===== src/rtl/bitonic_merge_scheduler.sv =====
// rtl/bitonic_merge_scheduler.sv - batch issue scheduler for one 2-to-1 bitonic merge-tree node
// Defining BMS_PERF_CNT_EN adds cycle/issue/credit-stall counters and a sticky credit-overflow flag.
module bitonic_merge_scheduler #(
  parameter int KEY_WIDTH   = 80,
  parameter int NET_LATENCY = 5,
  parameter int OUT_CREDITS = 8
) (
  input  logic                 i_clk,
  input  logic                 i_rst_n,
  input  logic                 i_start,
  input  logic                 i_a_valid,
  input  logic                 i_a_last,
  input  logic [KEY_WIDTH-1:0] i_a_maxkey,
  output logic                 o_a_deq,
  input  logic                 i_b_valid,
  input  logic                 i_b_last,
  input  logic [KEY_WIDTH-1:0] i_b_maxkey,
  output logic                 o_b_deq,
  input  logic                 i_out_deq,
  output logic                 o_issue,
  output logic                 o_sel,
  output logic                 o_flush,
  output logic                 o_out_valid,
  output logic                 o_done,
  output logic                 o_busy
`ifdef BMS_PERF_CNT_EN
  ,
  output logic [31:0]          o_cyc_cnt,
  output logic [31:0]          o_iss_cnt,
  output logic [31:0]          o_crd_stall_cnt,
  output logic                 o_crd_err
`endif
);

  localparam int CW = $clog2(OUT_CREDITS + 1);
  localparam int GW = (NET_LATENCY > 1) ? $clog2(NET_LATENCY) : 1;
  localparam logic [CW-1:0] CRD_MAX = CW'(OUT_CREDITS);

  typedef enum logic [2:0] {
    S_IDLE, S_MERGE, S_DRAIN_A, S_DRAIN_B, S_FLUSH, S_WAIT
  } state_t;

  state_t                 state;
  logic [CW-1:0]          credits;
  logic [GW-1:0]          gap;
  logic [NET_LATENCY-1:0] vld_sr;
  logic [NET_LATENCY-1:0] flush_sr;
  logic                   a_done;
  logic                   b_done;
  logic                   sel;
  logic                   src_ok;
  logic                   issue;
  logic                   in_flush;
  logic                   a_done_nx;
  logic                   b_done_nx;

  // The batch with the smaller max key goes first; a tie favours A.
  always_comb begin
    sel    = 1'b0;
    src_ok = 1'b0;
    case (state)
      S_MERGE: begin
        sel    = (i_b_maxkey < i_a_maxkey);
        src_ok = i_a_valid & i_b_valid;
      end
      S_DRAIN_A: src_ok = i_a_valid;
      S_DRAIN_B: begin
        sel    = 1'b1;
        src_ok = i_b_valid;
      end
      S_FLUSH: src_ok = 1'b1;
      default: ;
    endcase
  end

  assign in_flush    = (state == S_FLUSH);
  assign issue       = src_ok & (gap == '0) & (credits != '0);
  assign o_issue     = issue;
  assign o_sel       = issue & sel & ~in_flush;
  assign o_flush     = issue & in_flush;
  assign o_a_deq     = issue & ~in_flush & ~sel;
  assign o_b_deq     = issue & ~in_flush & sel;
  assign a_done_nx   = a_done | (o_a_deq & i_a_last);
  assign b_done_nx   = b_done | (o_b_deq & i_b_last);
  assign o_out_valid = vld_sr[NET_LATENCY-1];
  assign o_done      = (state == S_WAIT) & flush_sr[NET_LATENCY-1];
  assign o_busy      = (state != S_IDLE);

  always_ff @(posedge i_clk) begin
    if (!i_rst_n) begin
      state    <= S_IDLE;
      credits  <= CRD_MAX;
      gap      <= '0;
      vld_sr   <= '0;
      flush_sr <= '0;
      a_done   <= 1'b0;
      b_done   <= 1'b0;
    end else begin
      vld_sr   <= (vld_sr << 1) | NET_LATENCY'(issue);
      flush_sr <= (flush_sr << 1) | NET_LATENCY'(o_flush);

      if (issue)
        gap <= GW'(NET_LATENCY - 1);
      else if (gap != '0)
        gap <= gap - GW'(1);

      // A return at full credits is dropped so the count never exceeds the FIFO depth.
      if (issue && !i_out_deq)
        credits <= credits - CW'(1);
      else if (!issue && i_out_deq && credits != CRD_MAX)
        credits <= credits + CW'(1);

      a_done <= a_done_nx;
      b_done <= b_done_nx;

      case (state)
        S_IDLE: if (i_start) begin
          state  <= S_MERGE;
          a_done <= 1'b0;
          b_done <= 1'b0;
        end
        S_MERGE: if (a_done_nx | b_done_nx)
          state <= b_done_nx ? S_DRAIN_A : S_DRAIN_B;
        S_DRAIN_A, S_DRAIN_B: if (a_done_nx & b_done_nx)
          state <= S_FLUSH;
        S_FLUSH: if (issue)
          state <= S_WAIT;
        S_WAIT: if (flush_sr[NET_LATENCY-1])
          state <= S_IDLE;
        default: state <= S_IDLE;
      endcase
    end
  end

`ifdef BMS_PERF_CNT_EN
  logic deq_full;
  assign deq_full = i_out_deq & ~issue & (credits == CRD_MAX);

  always_ff @(posedge i_clk) begin
    if (!i_rst_n) begin
      o_cyc_cnt       <= '0;
      o_iss_cnt       <= '0;
      o_crd_stall_cnt <= '0;
      o_crd_err       <= 1'b0;
    end else begin
      if (deq_full)
        o_crd_err <= 1'b1;
      if (state == S_IDLE && i_start) begin
        o_cyc_cnt       <= '0;
        o_iss_cnt       <= '0;
        o_crd_stall_cnt <= '0;
      end else begin
        if (state != S_IDLE)
          o_cyc_cnt <= o_cyc_cnt + 32'd1;
        if (issue)
          o_iss_cnt <= o_iss_cnt + 32'd1;
        if (src_ok && gap == '0 && credits == '0 && o_crd_stall_cnt != '1)
          o_crd_stall_cnt <= o_crd_stall_cnt + 32'd1;
      end
    end
  end
`endif

endmodule


===== config.mk =====
export PLATFORM = asap7
export DESIGN_NAME = bitonic_merge_scheduler
export DESIGN_NICKNAME = d
export VERILOG_FILES = /design/src/rtl/bitonic_merge_scheduler.sv
export SDC_FILE = /design/constraint.sdc
export NUM_CORES = 1
export LEC_CHECK = 0
export ABC_AREA = 1
export CORE_UTILIZATION = 55
export CORNER = WC
export CTS_CLUSTER_SIZE = 24
export DETAILED_ROUTE_END_ITERATION = 10
export DONT_BUFFER_PORTS = 1
export GPL_TIMING_DRIVEN = 0
export PLACE_DENSITY = 0.81
export SLEW_MARGIN = 10
export SYNTH_ARGS = -nofsm -noshare
export SYNTH_HDL_FRONTEND = slang
export SYNTH_SLANG_ARGS = --single-unit

===== constraint.sdc =====
# times in ps, capacitances in fF
create_clock -name i_clk -period 680 [get_ports i_clk]
set_input_delay 0 -clock i_clk [delete_from_list [all_inputs] [get_ports i_clk]]
set_output_delay 0 -clock i_clk [all_outputs]
set_load 1 [all_outputs]

==> results.sh, run 1 <==
export IMPL_hold_path_startpoint="i_b_valid"
export IMPL_clock_fmax_mhz=1650
export IMPL_dpl_cell_count=608
export IMPL_synth_seq_area_share_pct=11.6
export IMPL_startpoint_type="register"
export IMPL_synth_area_um2=55.2
export IMPL_tightest_slew_ps=86.2
export IMPL_finalCritPeriodShare_pct=88.9
export IMPL_status="complete, no violations"
export IMPL_layout_min_cycle_time_ps=605
export IMPL_synthSimpleGateAreaFrac_pct=35.5
export IMPL_layout_common_cells="INVx1 (120), NAND2x1 (86), NOR2x1 (78)"
export IMPL_p_leak_nw=563
export IMPL_drv_slew=0
export IMPL_clk_pin_slew_ps=56
export IMPL_syn2layout_area_growth_pct=6.18
export IMPL_rows=36
export IMPL_synth_async_reset_ratio_pct=0
export IMPL_finalSetupViolCount=0
export IMPL_hold_path_depth=4
export IMPL_power_mw=0.162
export IMPL_cts_made_buffers=3
export IMPL_final_common_cell="INVx1"
export IMPL_drv_cap=0
export IMPL_critPathCaptureType="register"
export IMPL_synth_adder_area_share_pct=2.61
export IMPL_root_buffer="BUFx2"
export IMPL_io_buffers=0
export IMPL_finalWorstSetupSlack_ps=75.4
export IMPL_ir_drop_uv=1810
export IMPL_synth_compound_area_share_pct=23.1
export IMPL_p_int_mw=0.0914
export IMPL_holdWs_ps=5.82
export IMPL_setup_tns_ps=0
export IMPL_grt_overflow=0
export IMPL_yosys_register_bits=22
export IMPL_clockPowerShare_pct=8.2
export IMPL_cts_tree="done"
export IMPL_layoutNonFillerInstCount=626
export IMPL_critical_path_required_ps=734
export IMPL_drc_errors=0
export IMPL_drtIter0Drc=38
export IMPL_dr_wl_m3_um=461
export IMPL_dr_pass1_iters=2
export IMPL_routed_wl_mm=1.02
export IMPL_synth_cell_types=32
export IMPL_gp_congestion=0.574
export IMPL_die_h_um=12.0
export IMPL_grt_pass1_wl_mm=1.73
export IMPL_antenna_left=0
export IMPL_synth_xor_area_share_pct=16.4
export IMPL_m4_length_um=163
export IMPL_synthCells=536
export IMPL_vias=3883
export IMPL_syn_nets=704
export IMPL_diodes=0
export IMPL_max_slew_margin_pct=73.1
export IMPL_pwr_share_comb_pct=63.7
export IMPL_wl_m2_um=263
export IMPL_pwr_density_cell_nw_per_um2=2760
export IMPL_setup_worst_path_class="register to register"
export IMPL_syn_avg_cell_area_um2=0.103
export IMPL_final_cell_area_um2=58.6
export IMPL_ioPinCount=176
export IMPL_reg2reg_depth=14
export IMPL_hpwl_um=977
export IMPL_pre_cts_slack_ps=93.8
export IMPL_sw_frac_of_total_pct=43.2
export IMPL_grt_util_all_layers_pct=8.63
export IMPL_avgRoutedWirePerCell_um=1.63
export IMPL_core_um2=97.1
export IMPL_final_net_count=723
export IMPL_synth_warnings=1
export IMPL_die_area_um2=144
export IMPL_grt_max_degree=14
export IMPL_synth_comb_area_leader="simple AND/OR/NAND/NOR gates"
export IMPL_crit_fanout=8
export IMPL_htree_levels=1
export IMPL_final_util_pct=60.4
export IMPL_reg2reg_slack_ps=75
export IMPL_clock_skew_ps=8.22
export IMPL_start_util_pct=56.9
export IMPL_grt_pass1_vias=4361
export IMPL_timing_rr_end="credits[1]"
export IMPL_viasPerCell=6.20
export IMPL_hold_class="primary input to register"
export IMPL_nFillCells=521
export IMPL_p_seq_share_pct=28.0
export IMPL_cts_sinks=22
export IMPL_finalHoldViolCount=0
export IMPL_cts_path_max_buffers=2
export IMPL_synth_flop_cell="DFFHQNx1"
export IMPL_switchingPower_mw=0.0699
export IMPL_insertion_delay_ps=72
export IMPL_die_width_um=12.0
export IMPL_worstReg2RegStart="state[2]"
export IMPL_critPathArrivalTime_ps=659
export IMPL_hold_end="flush_sr[0]"
export IMPL_grt_setup_unrepaired="no"
export IMPL_layout_drive_gt1_share_pct=21.5
export IMPL_dpl_cell_area_um2=57.3
==> worst max path at each step <==
stage	depth (start not counted)	startpoint	slack (ps)	end
after floorplan	14	state[2]	148	state[2]
after global placement	14	state[2]	102	state[2]
after detailed placement	14	state[2]	94	state[2]
after CTS	14	state[2]	77	credits[1]
after global routing	14	state[2]	49	credits[1]
final	14	state[2]	75	credits[1]
==> metal layers <==
layer	share of wire, %	GRT usage, %	up-vias
M3	45	17.9	275
M6	0	0	0
M2	26	13.1	1840
M7	0	0	-
M4	16	6.03	104
M1	-	-	1664
M5	13	5.50	0
==> power by group through the flow <==
stage                     registers, mW  logic, mW  clock network [mW]
after floorplan                  0.0463     0.0934                   0
after global placement           0.0467     0.0991                   0
after detailed placement         0.0469      0.101                   0
after CTS                        0.0454      0.104              0.0135
after global routing             0.0459      0.109              0.0144
final                            0.0454      0.103              0.0133
==> logic make-up (layout without fill, tap and decap cells) <==
family,after synthesis,in the layout
compound gates,108,108
flops,22,22
simple gates,208,208
buf+inv,131,149
xor+xnor,56,56
fa+ha+maj,11,11
==> critical path, stage by stage, from the launching register on <==
cell and delay, ps:
DFFHQNx1 115, INVx2 35, OR3x2 46, INVx2 18
AO22x1 43, AOI21x1 32, NOR2x2 43, NAND2x1 36
INVx1 29, AO21x1 45, INVx1 33, AO21x1 41
OAI21x1 20, AOI21x1 21, BUFx2 30
==> registers in the layout (all words and copies together), names as in the netlist <==
signal    cells
vld_sr        5
credits       4
b_done        1
flush_sr      5
state         3
a_done        1
gap           3
==> cell usage after synthesis, types with 6 or more instances <==
master	n	area, µm²
AND2x2	11	0.962
OAI22x1	6	0.875
INVx2	6	0.350
INVx1	120	5.25
OAI21x1	37	4.32
DFFHQNx1	22	6.42
AND3x1	9	0.787
XOR2x2	38	6.09
NOR2x2	6	0.875
NAND2x1	86	7.52
NOR2x1	78	6.82
XNOR2x2	12	1.92
AO21x1	11	0.962
AOI21x1	36	4.20
AOI22x1	7	1.02
NAND3x1	8	1.28
MAJx2	11	1.44
==> final cells by class <==
type	count	area (µm²)	area share [%]
inverter	127	5.67	9.67
clock inverter	1	0.0729	0.124
tap	72	2.10	3.58
sequential	22	6.42	10.9
timing repair buffer	14	1.02	1.74
multi-input combinational	383	42.9	73.1
clock buffer	3	0.219	0.373
buffer	4	0.292	0.497
==> timing repair <==
item	CTS	global route
hold buffers	14	0
hold endpoints to repair	13	0
resized for setup	0	0
setup buffers	0	0
Power figures use the tool's default switching activity.
==> inputs of run 2 (changes only) <==
--- a/config.mk
+++ b/config.mk
@@ -6,14 +6,14 @@
 export NUM_CORES = 1
 export LEC_CHECK = 0
 export ABC_AREA = 1
-export CORE_UTILIZATION = 55
+export CORE_UTILIZATION = 65
 export CORNER = WC
 export CTS_CLUSTER_SIZE = 24
 export DETAILED_ROUTE_END_ITERATION = 10
 export DONT_BUFFER_PORTS = 1
 export GPL_TIMING_DRIVEN = 0
-export PLACE_DENSITY = 0.81
-export SLEW_MARGIN = 10
+export PLACE_DENSITY = 0.92
+export SLEW_MARGIN = 30
 export SYNTH_ARGS = -nofsm -noshare
 export SYNTH_HDL_FRONTEND = slang
 export SYNTH_SLANG_ARGS = --single-unit
==> results.sh, run 2 (synthesized netlist as in run 1, its figures left out) <==
export IMPL_grt_overflow=0
export IMPL_gp_congestion=0.602
export IMPL_diodes=0
export IMPL_htree_levels=1
export IMPL_p_leak_nw=563
export IMPL_cts_path_max_buffers=2
export IMPL_grt_pass1_vias=4418
export IMPL_hold_path_startpoint="i_a_valid"
export IMPL_startpoint_type="register"
export IMPL_clock_fmax_mhz=1670
export IMPL_clock_skew_ps=6.75
export IMPL_start_util_pct=67.5
export IMPL_routed_wl_mm=1.05
export IMPL_layout_common_cells="INVx1 (120), NAND2x1 (86), NOR2x1 (78)"
export IMPL_holdWs_ps=3.08
export IMPL_syn2layout_area_growth_pct=5.81
export IMPL_cts_sinks=22
export IMPL_die_h_um=11.2
export IMPL_hold_class="primary input to register"
export IMPL_reg2reg_slack_ps=81
export IMPL_die_area_um2=126
export IMPL_finalCritPeriodShare_pct=88.1
export IMPL_cts_tree="done"
export IMPL_grt_util_all_layers_pct=10.4
export IMPL_layout_min_cycle_time_ps=599
export IMPL_critical_path_required_ps=735
export IMPL_max_slew_margin_pct=73.4
export IMPL_worstReg2RegStart="state[2]"
export IMPL_final_common_cell="INVx1"
export IMPL_hold_end="flush_sr[0]"
export IMPL_io_buffers=0
export IMPL_cts_made_buffers=3
export IMPL_vias=3979
export IMPL_dpl_cell_area_um2=57.2
export IMPL_grt_setup_unrepaired="no"
export IMPL_tightest_slew_ps=85.1
export IMPL_root_buffer="BUFx2"
export IMPL_dr_pass1_iters=3
export IMPL_status="complete, no violations"
export IMPL_viasPerCell=6.43
export IMPL_drv_cap=0
export IMPL_dpl_cell_count=602
export IMPL_hpwl_um=984
export IMPL_grt_pass1_wl_mm=1.74
export IMPL_pwr_density_cell_nw_per_um2=2800
export IMPL_setup_worst_path_class="register to register"
export IMPL_antenna_left=0
export IMPL_hold_path_depth=4
export IMPL_avgRoutedWirePerCell_um=1.69
export IMPL_crit_fanout=5
export IMPL_final_cell_area_um2=58.4
export IMPL_rows=33
export IMPL_layoutNonFillerInstCount=619
export IMPL_largest_registers="flush_sr (5), vld_sr (5), credits (4)"
export IMPL_critPathCaptureType="register"
export IMPL_reg2reg_depth=16
export IMPL_core_um2=81.8
export IMPL_drc_errors=0
export IMPL_drtIter0Drc=27
export IMPL_power_mw=0.163
export IMPL_die_width_um=11.2
export IMPL_ir_drop_uv=1230
export IMPL_ioPinCount=176
export IMPL_clk_pin_slew_ps=56
export IMPL_insertion_delay_ps=72
export IMPL_setup_tns_ps=0
export IMPL_final_net_count=722
export IMPL_finalHoldViolCount=0
export IMPL_timing_rr_end="state[0]"
export IMPL_drv_slew=0
export IMPL_finalSetupViolCount=0
export IMPL_critPathArrivalTime_ps=654
export IMPL_grt_max_degree=13
export IMPL_layout_drive_gt1_share_pct=21.3
export IMPL_post_cts_resized=0
-- run 2: cell types whose count changed in the layout (fill, tap and decap cells not counted) --
cell    before  now
BUFx2       21   20
INVx3        2    1
BUFx4f       0    1
-- run 2: per-stage QoR --
| step | setup WS, ps | util (%) |
|---|---|---|
| 5_1_grt | 53.8 | 71.4 |
| 6_report | 81.2 | 71.4 |
| 3_3_place_gp | 103 | 69.9 |
| 3_5_place_dp | 98.9 | 69.9 |
| 4_1_cts | 81.0 | 71.4 |
| 2_1_floorplan | 148 | - |
-- run 2: layout make-up --
class | count | area (µm²)
tap | 66 | 1.92
timing repair buffer | 13 | 0.948
buffer | 4 | 0.292
sequential | 22 | 6.42
fill | 411 | 23.4
clock buffer | 4 | 0.335
multi-input combinational | 383 | 42.9
inverter | 127 | 5.67
-- run 2: metal layers --
metal	global-route usage, %	routed length, µm	share of wire (%)
M6	0	0	0
M2	14.4	239	23
M3	23.3	501	48
M7	0	0	0
M5	4.73	108	10
M4	8.07	197	19
-- run 2: report_power, final --
group,leakage (nW),switching (mW),internal [mW]
Sequential,57.5,0.00508,0.0404
Combinational,501,0.0558,0.0469
Clock,4.71,0.00903,0.00564
-- run 2: repair_timing --
action / 4_1_cts / 5_1_grt
hold buffers: 13 / 0
setup buffers: 0 / 0
endpoints found under the hold margin: 13 / 0
-- run 2: worst max path at each step --
stage                  start       end  slack, ps  cells past startpoint
finish              state[2]  state[0]         81                     16
detailed placement  state[2]  state[2]         99                     14
CTS                 state[2]  state[0]         81                     16
global route        state[2]  state[0]         54                     16
global placement    state[2]  state[2]        103                     14
floorplan           state[2]  state[2]        148                     14
-- run 2: critical path: stages, from the launching register on --
cell and delay, ps:
DFFHQNx1 114, INVx2 32, OR3x2 72, AOI21x1 29, OAI21x1 22, NOR2x1 23
NAND2x1 20, AOI21x1 25, NAND3x1 29, NAND2x1 26, NOR2x1 29, AOI21x1 35
BUFx2 39, INVx2 12, OAI21x1 30, OAI21x1 23, AOI21x1 20
==> inputs of run 3 (changes only) <==
==> constraint.sdc (replaced) <==
# times in ps, capacitances in fF
create_clock -name i_clk -period 560 [get_ports i_clk]
set_input_delay 0 -clock i_clk [delete_from_list [all_inputs] [get_ports i_clk]]
set_output_delay 0 -clock i_clk [all_outputs]
set_load 1 [all_outputs]
==> results.sh, run 3 (synthesized netlist as in run 1, its figures left out) <==
export IMPL_status="complete, no violations"
export IMPL_layout_drive_gt1_share_pct=22.8
export IMPL_syn2layout_area_growth_pct=7.02
export IMPL_pwr_density_cell_nw_per_um2=3480
export IMPL_cts_path_max_buffers=2
export IMPL_m4_usage_pct=8.07
export IMPL_critical_path_required_ps=618
export IMPL_pre_cts_slack_ps=-21.1
export IMPL_rows=33
export IMPL_io_buffers=0
export IMPL_setup_worst_path_class="register to register"
export IMPL_worstReg2RegStart="state[2]"
export IMPL_die_width_um=11.2
export IMPL_top_usage_layer="M3"
export IMPL_drv_cap=0
export IMPL_drc_errors=0
export IMPL_reg2reg_depth=14
export IMPL_avgRoutedWirePerCell_um=1.70
export IMPL_routed_wl_mm=1.07
export IMPL_p_leak_nw=574
export IMPL_cts_sinks=22
export IMPL_p_int_mw=0.118
export IMPL_max_slew_margin_pct=73.4
export IMPL_switchingPower_mw=0.0877
export IMPL_clk_pin_slew_ps=56
export IMPL_ir_drop_uv=1670
export IMPL_vias=4037
export IMPL_critPathArrivalTime_ps=609
export IMPL_hold_path_depth=4
export IMPL_hold_class="primary input to register"
export IMPL_start_util_pct=67.5
export IMPL_p_seq_share_pct=26.5
export IMPL_startpoint_type="register"
export IMPL_cts_made_buffers=3
export IMPL_ioPinCount=176
export IMPL_layoutNonFillerInstCount=627
export IMPL_sw_frac_of_total_pct=42.6
export IMPL_gp_congestion=0.602
export IMPL_insertion_delay_ps=71
export IMPL_gr_usage_m2_pct=14.5
export IMPL_clock_skew_ps=6.58
export IMPL_hold_path_startpoint="i_a_valid"
export IMPL_layout_common_cells="INVx1 (119), NAND2x1 (85), NOR2x1 (78)"
export IMPL_root_buffer="BUFx2"
export IMPL_grt_util_all_layers_pct=10.6
export IMPL_final_util_pct=72.3
export IMPL_final_net_count=730
export IMPL_diodes=0
export IMPL_dr_pass1_iters=3
export IMPL_cts_tree="done"
export IMPL_die_h_um=11.2
export IMPL_grt_pass1_wl_mm=1.77
export IMPL_finalSetupViolCount=0
export IMPL_layout_min_cycle_time_ps=552
export IMPL_clock_fmax_mhz=1810
export IMPL_finalWorstSetupSlack_ps=8.35
export IMPL_timing_rr_end="state[2]"
export IMPL_htree_levels=1
export IMPL_use_m3_pct=24.1
export IMPL_finalHoldViolCount=0
export IMPL_clockPowerShare_pct=8.7
export IMPL_grt_max_degree=13
export IMPL_tightest_slew_ps=85.3
export IMPL_pwr_share_comb_pct=64.8
export IMPL_drtIter0Drc=36
export IMPL_final_common_cell="INVx1"
export IMPL_viasPerCell=6.44
export IMPL_hpwl_um=984
export IMPL_reg2reg_slack_ps=8
export IMPL_largest_registers="flush_sr (5), vld_sr (5), credits (4)"
export IMPL_grt_pass1_vias=4458
export IMPL_die_area_um2=126
export IMPL_drv_slew=0
export IMPL_critPathCaptureType="register"
export IMPL_dpl_cell_count=602
export IMPL_core_um2=81.8
export IMPL_grt_setup_unrepaired="yes"
export IMPL_finalCritPeriodShare_pct=98.5
export IMPL_hold_end="flush_sr[0]"
export IMPL_grt_overflow=0
export IMPL_crit_fanout=4
export IMPL_antenna_left=0
## run 3: stage by stage
stage	setup TNS (ps)	instance area, µm²	hold slack, ps	power [mW]
6_report	0	59.1	6.45	0.206
5_1_grt	-31.2	59.1	6.30	0.214
4_1_cts	0	58.8	0.142	0.201
3_5_place_dp	-29.1	57.2	43.9	0.179
3_3_place_gp	-19.5	57.2	42.3	0.177
2_1_floorplan	0	55.2	37.8	0.170
## run 3: layout make-up
cell class / instances / area [µm²]
Buffer: 4 / 0.292
Clock buffer: 4 / 0.335
Fill cell: 399 / 22.7
Inverter: 127 / 5.69
Multi-Input combinational cell: 383 / 42.9
Sequential cell: 22 / 6.42
Tap cell: 66 / 1.92
Timing Repair Buffer: 21 / 1.55
## run 3: how the worst max path moves through the flow
stage / from / end / slack [ps]
after CTS: state[0] / state[2] / 0.6
final: state[2] / state[2] / 8
after global placement: state[2] / state[2] / -17
after detailed placement: state[2] / state[2] / -21
after floorplan: state[2] / state[2] / 28
after global routing: state[0] / state[2] / -11
## run 3: power groups by stage
stage | Combinational, mW | Clock, mW | Sequential (mW)
after global placement | 0.120 | 0 | 0.0567
after detailed placement | 0.122 | 0 | 0.0570
after floorplan | 0.113 | 0 | 0.0562
after CTS | 0.129 | 0.0179 | 0.0544
final | 0.133 | 0.0178 | 0.0546
after global routing | 0.140 | 0.0189 | 0.0550
## run 3: repair_timing
item                       in CTS  in global routing
gates resized for setup         0                  2
hold buffers                   11                  0
setup buffers                   7                  3
setup endpoints to repair       3                  4
hold endpoints to repair       13                  0
pin swaps                       5                 10
## run 3: layer usage
layer  routed length (µm)  vias up
M1                      -     1677
M6                      0        0
M3                    522      317
M5                    107        0
M2                    237     1933
M7                      0        -
M4                    201      110
## run 3: critical path: stages, from the launching register on
cell,delay (ps)
DFFHQNx1,96
INVx2,22
OR3x2,67
AOI21x1,27
OAI21x1,21
NOR2x1,22
NAND2x1,20
AOI21x1,26
NAND3x1,29
AOI21x1,46
AOI21x1,37
OAI21x1,42
INVx2,22
OA21x2,44
NOR2x2,14
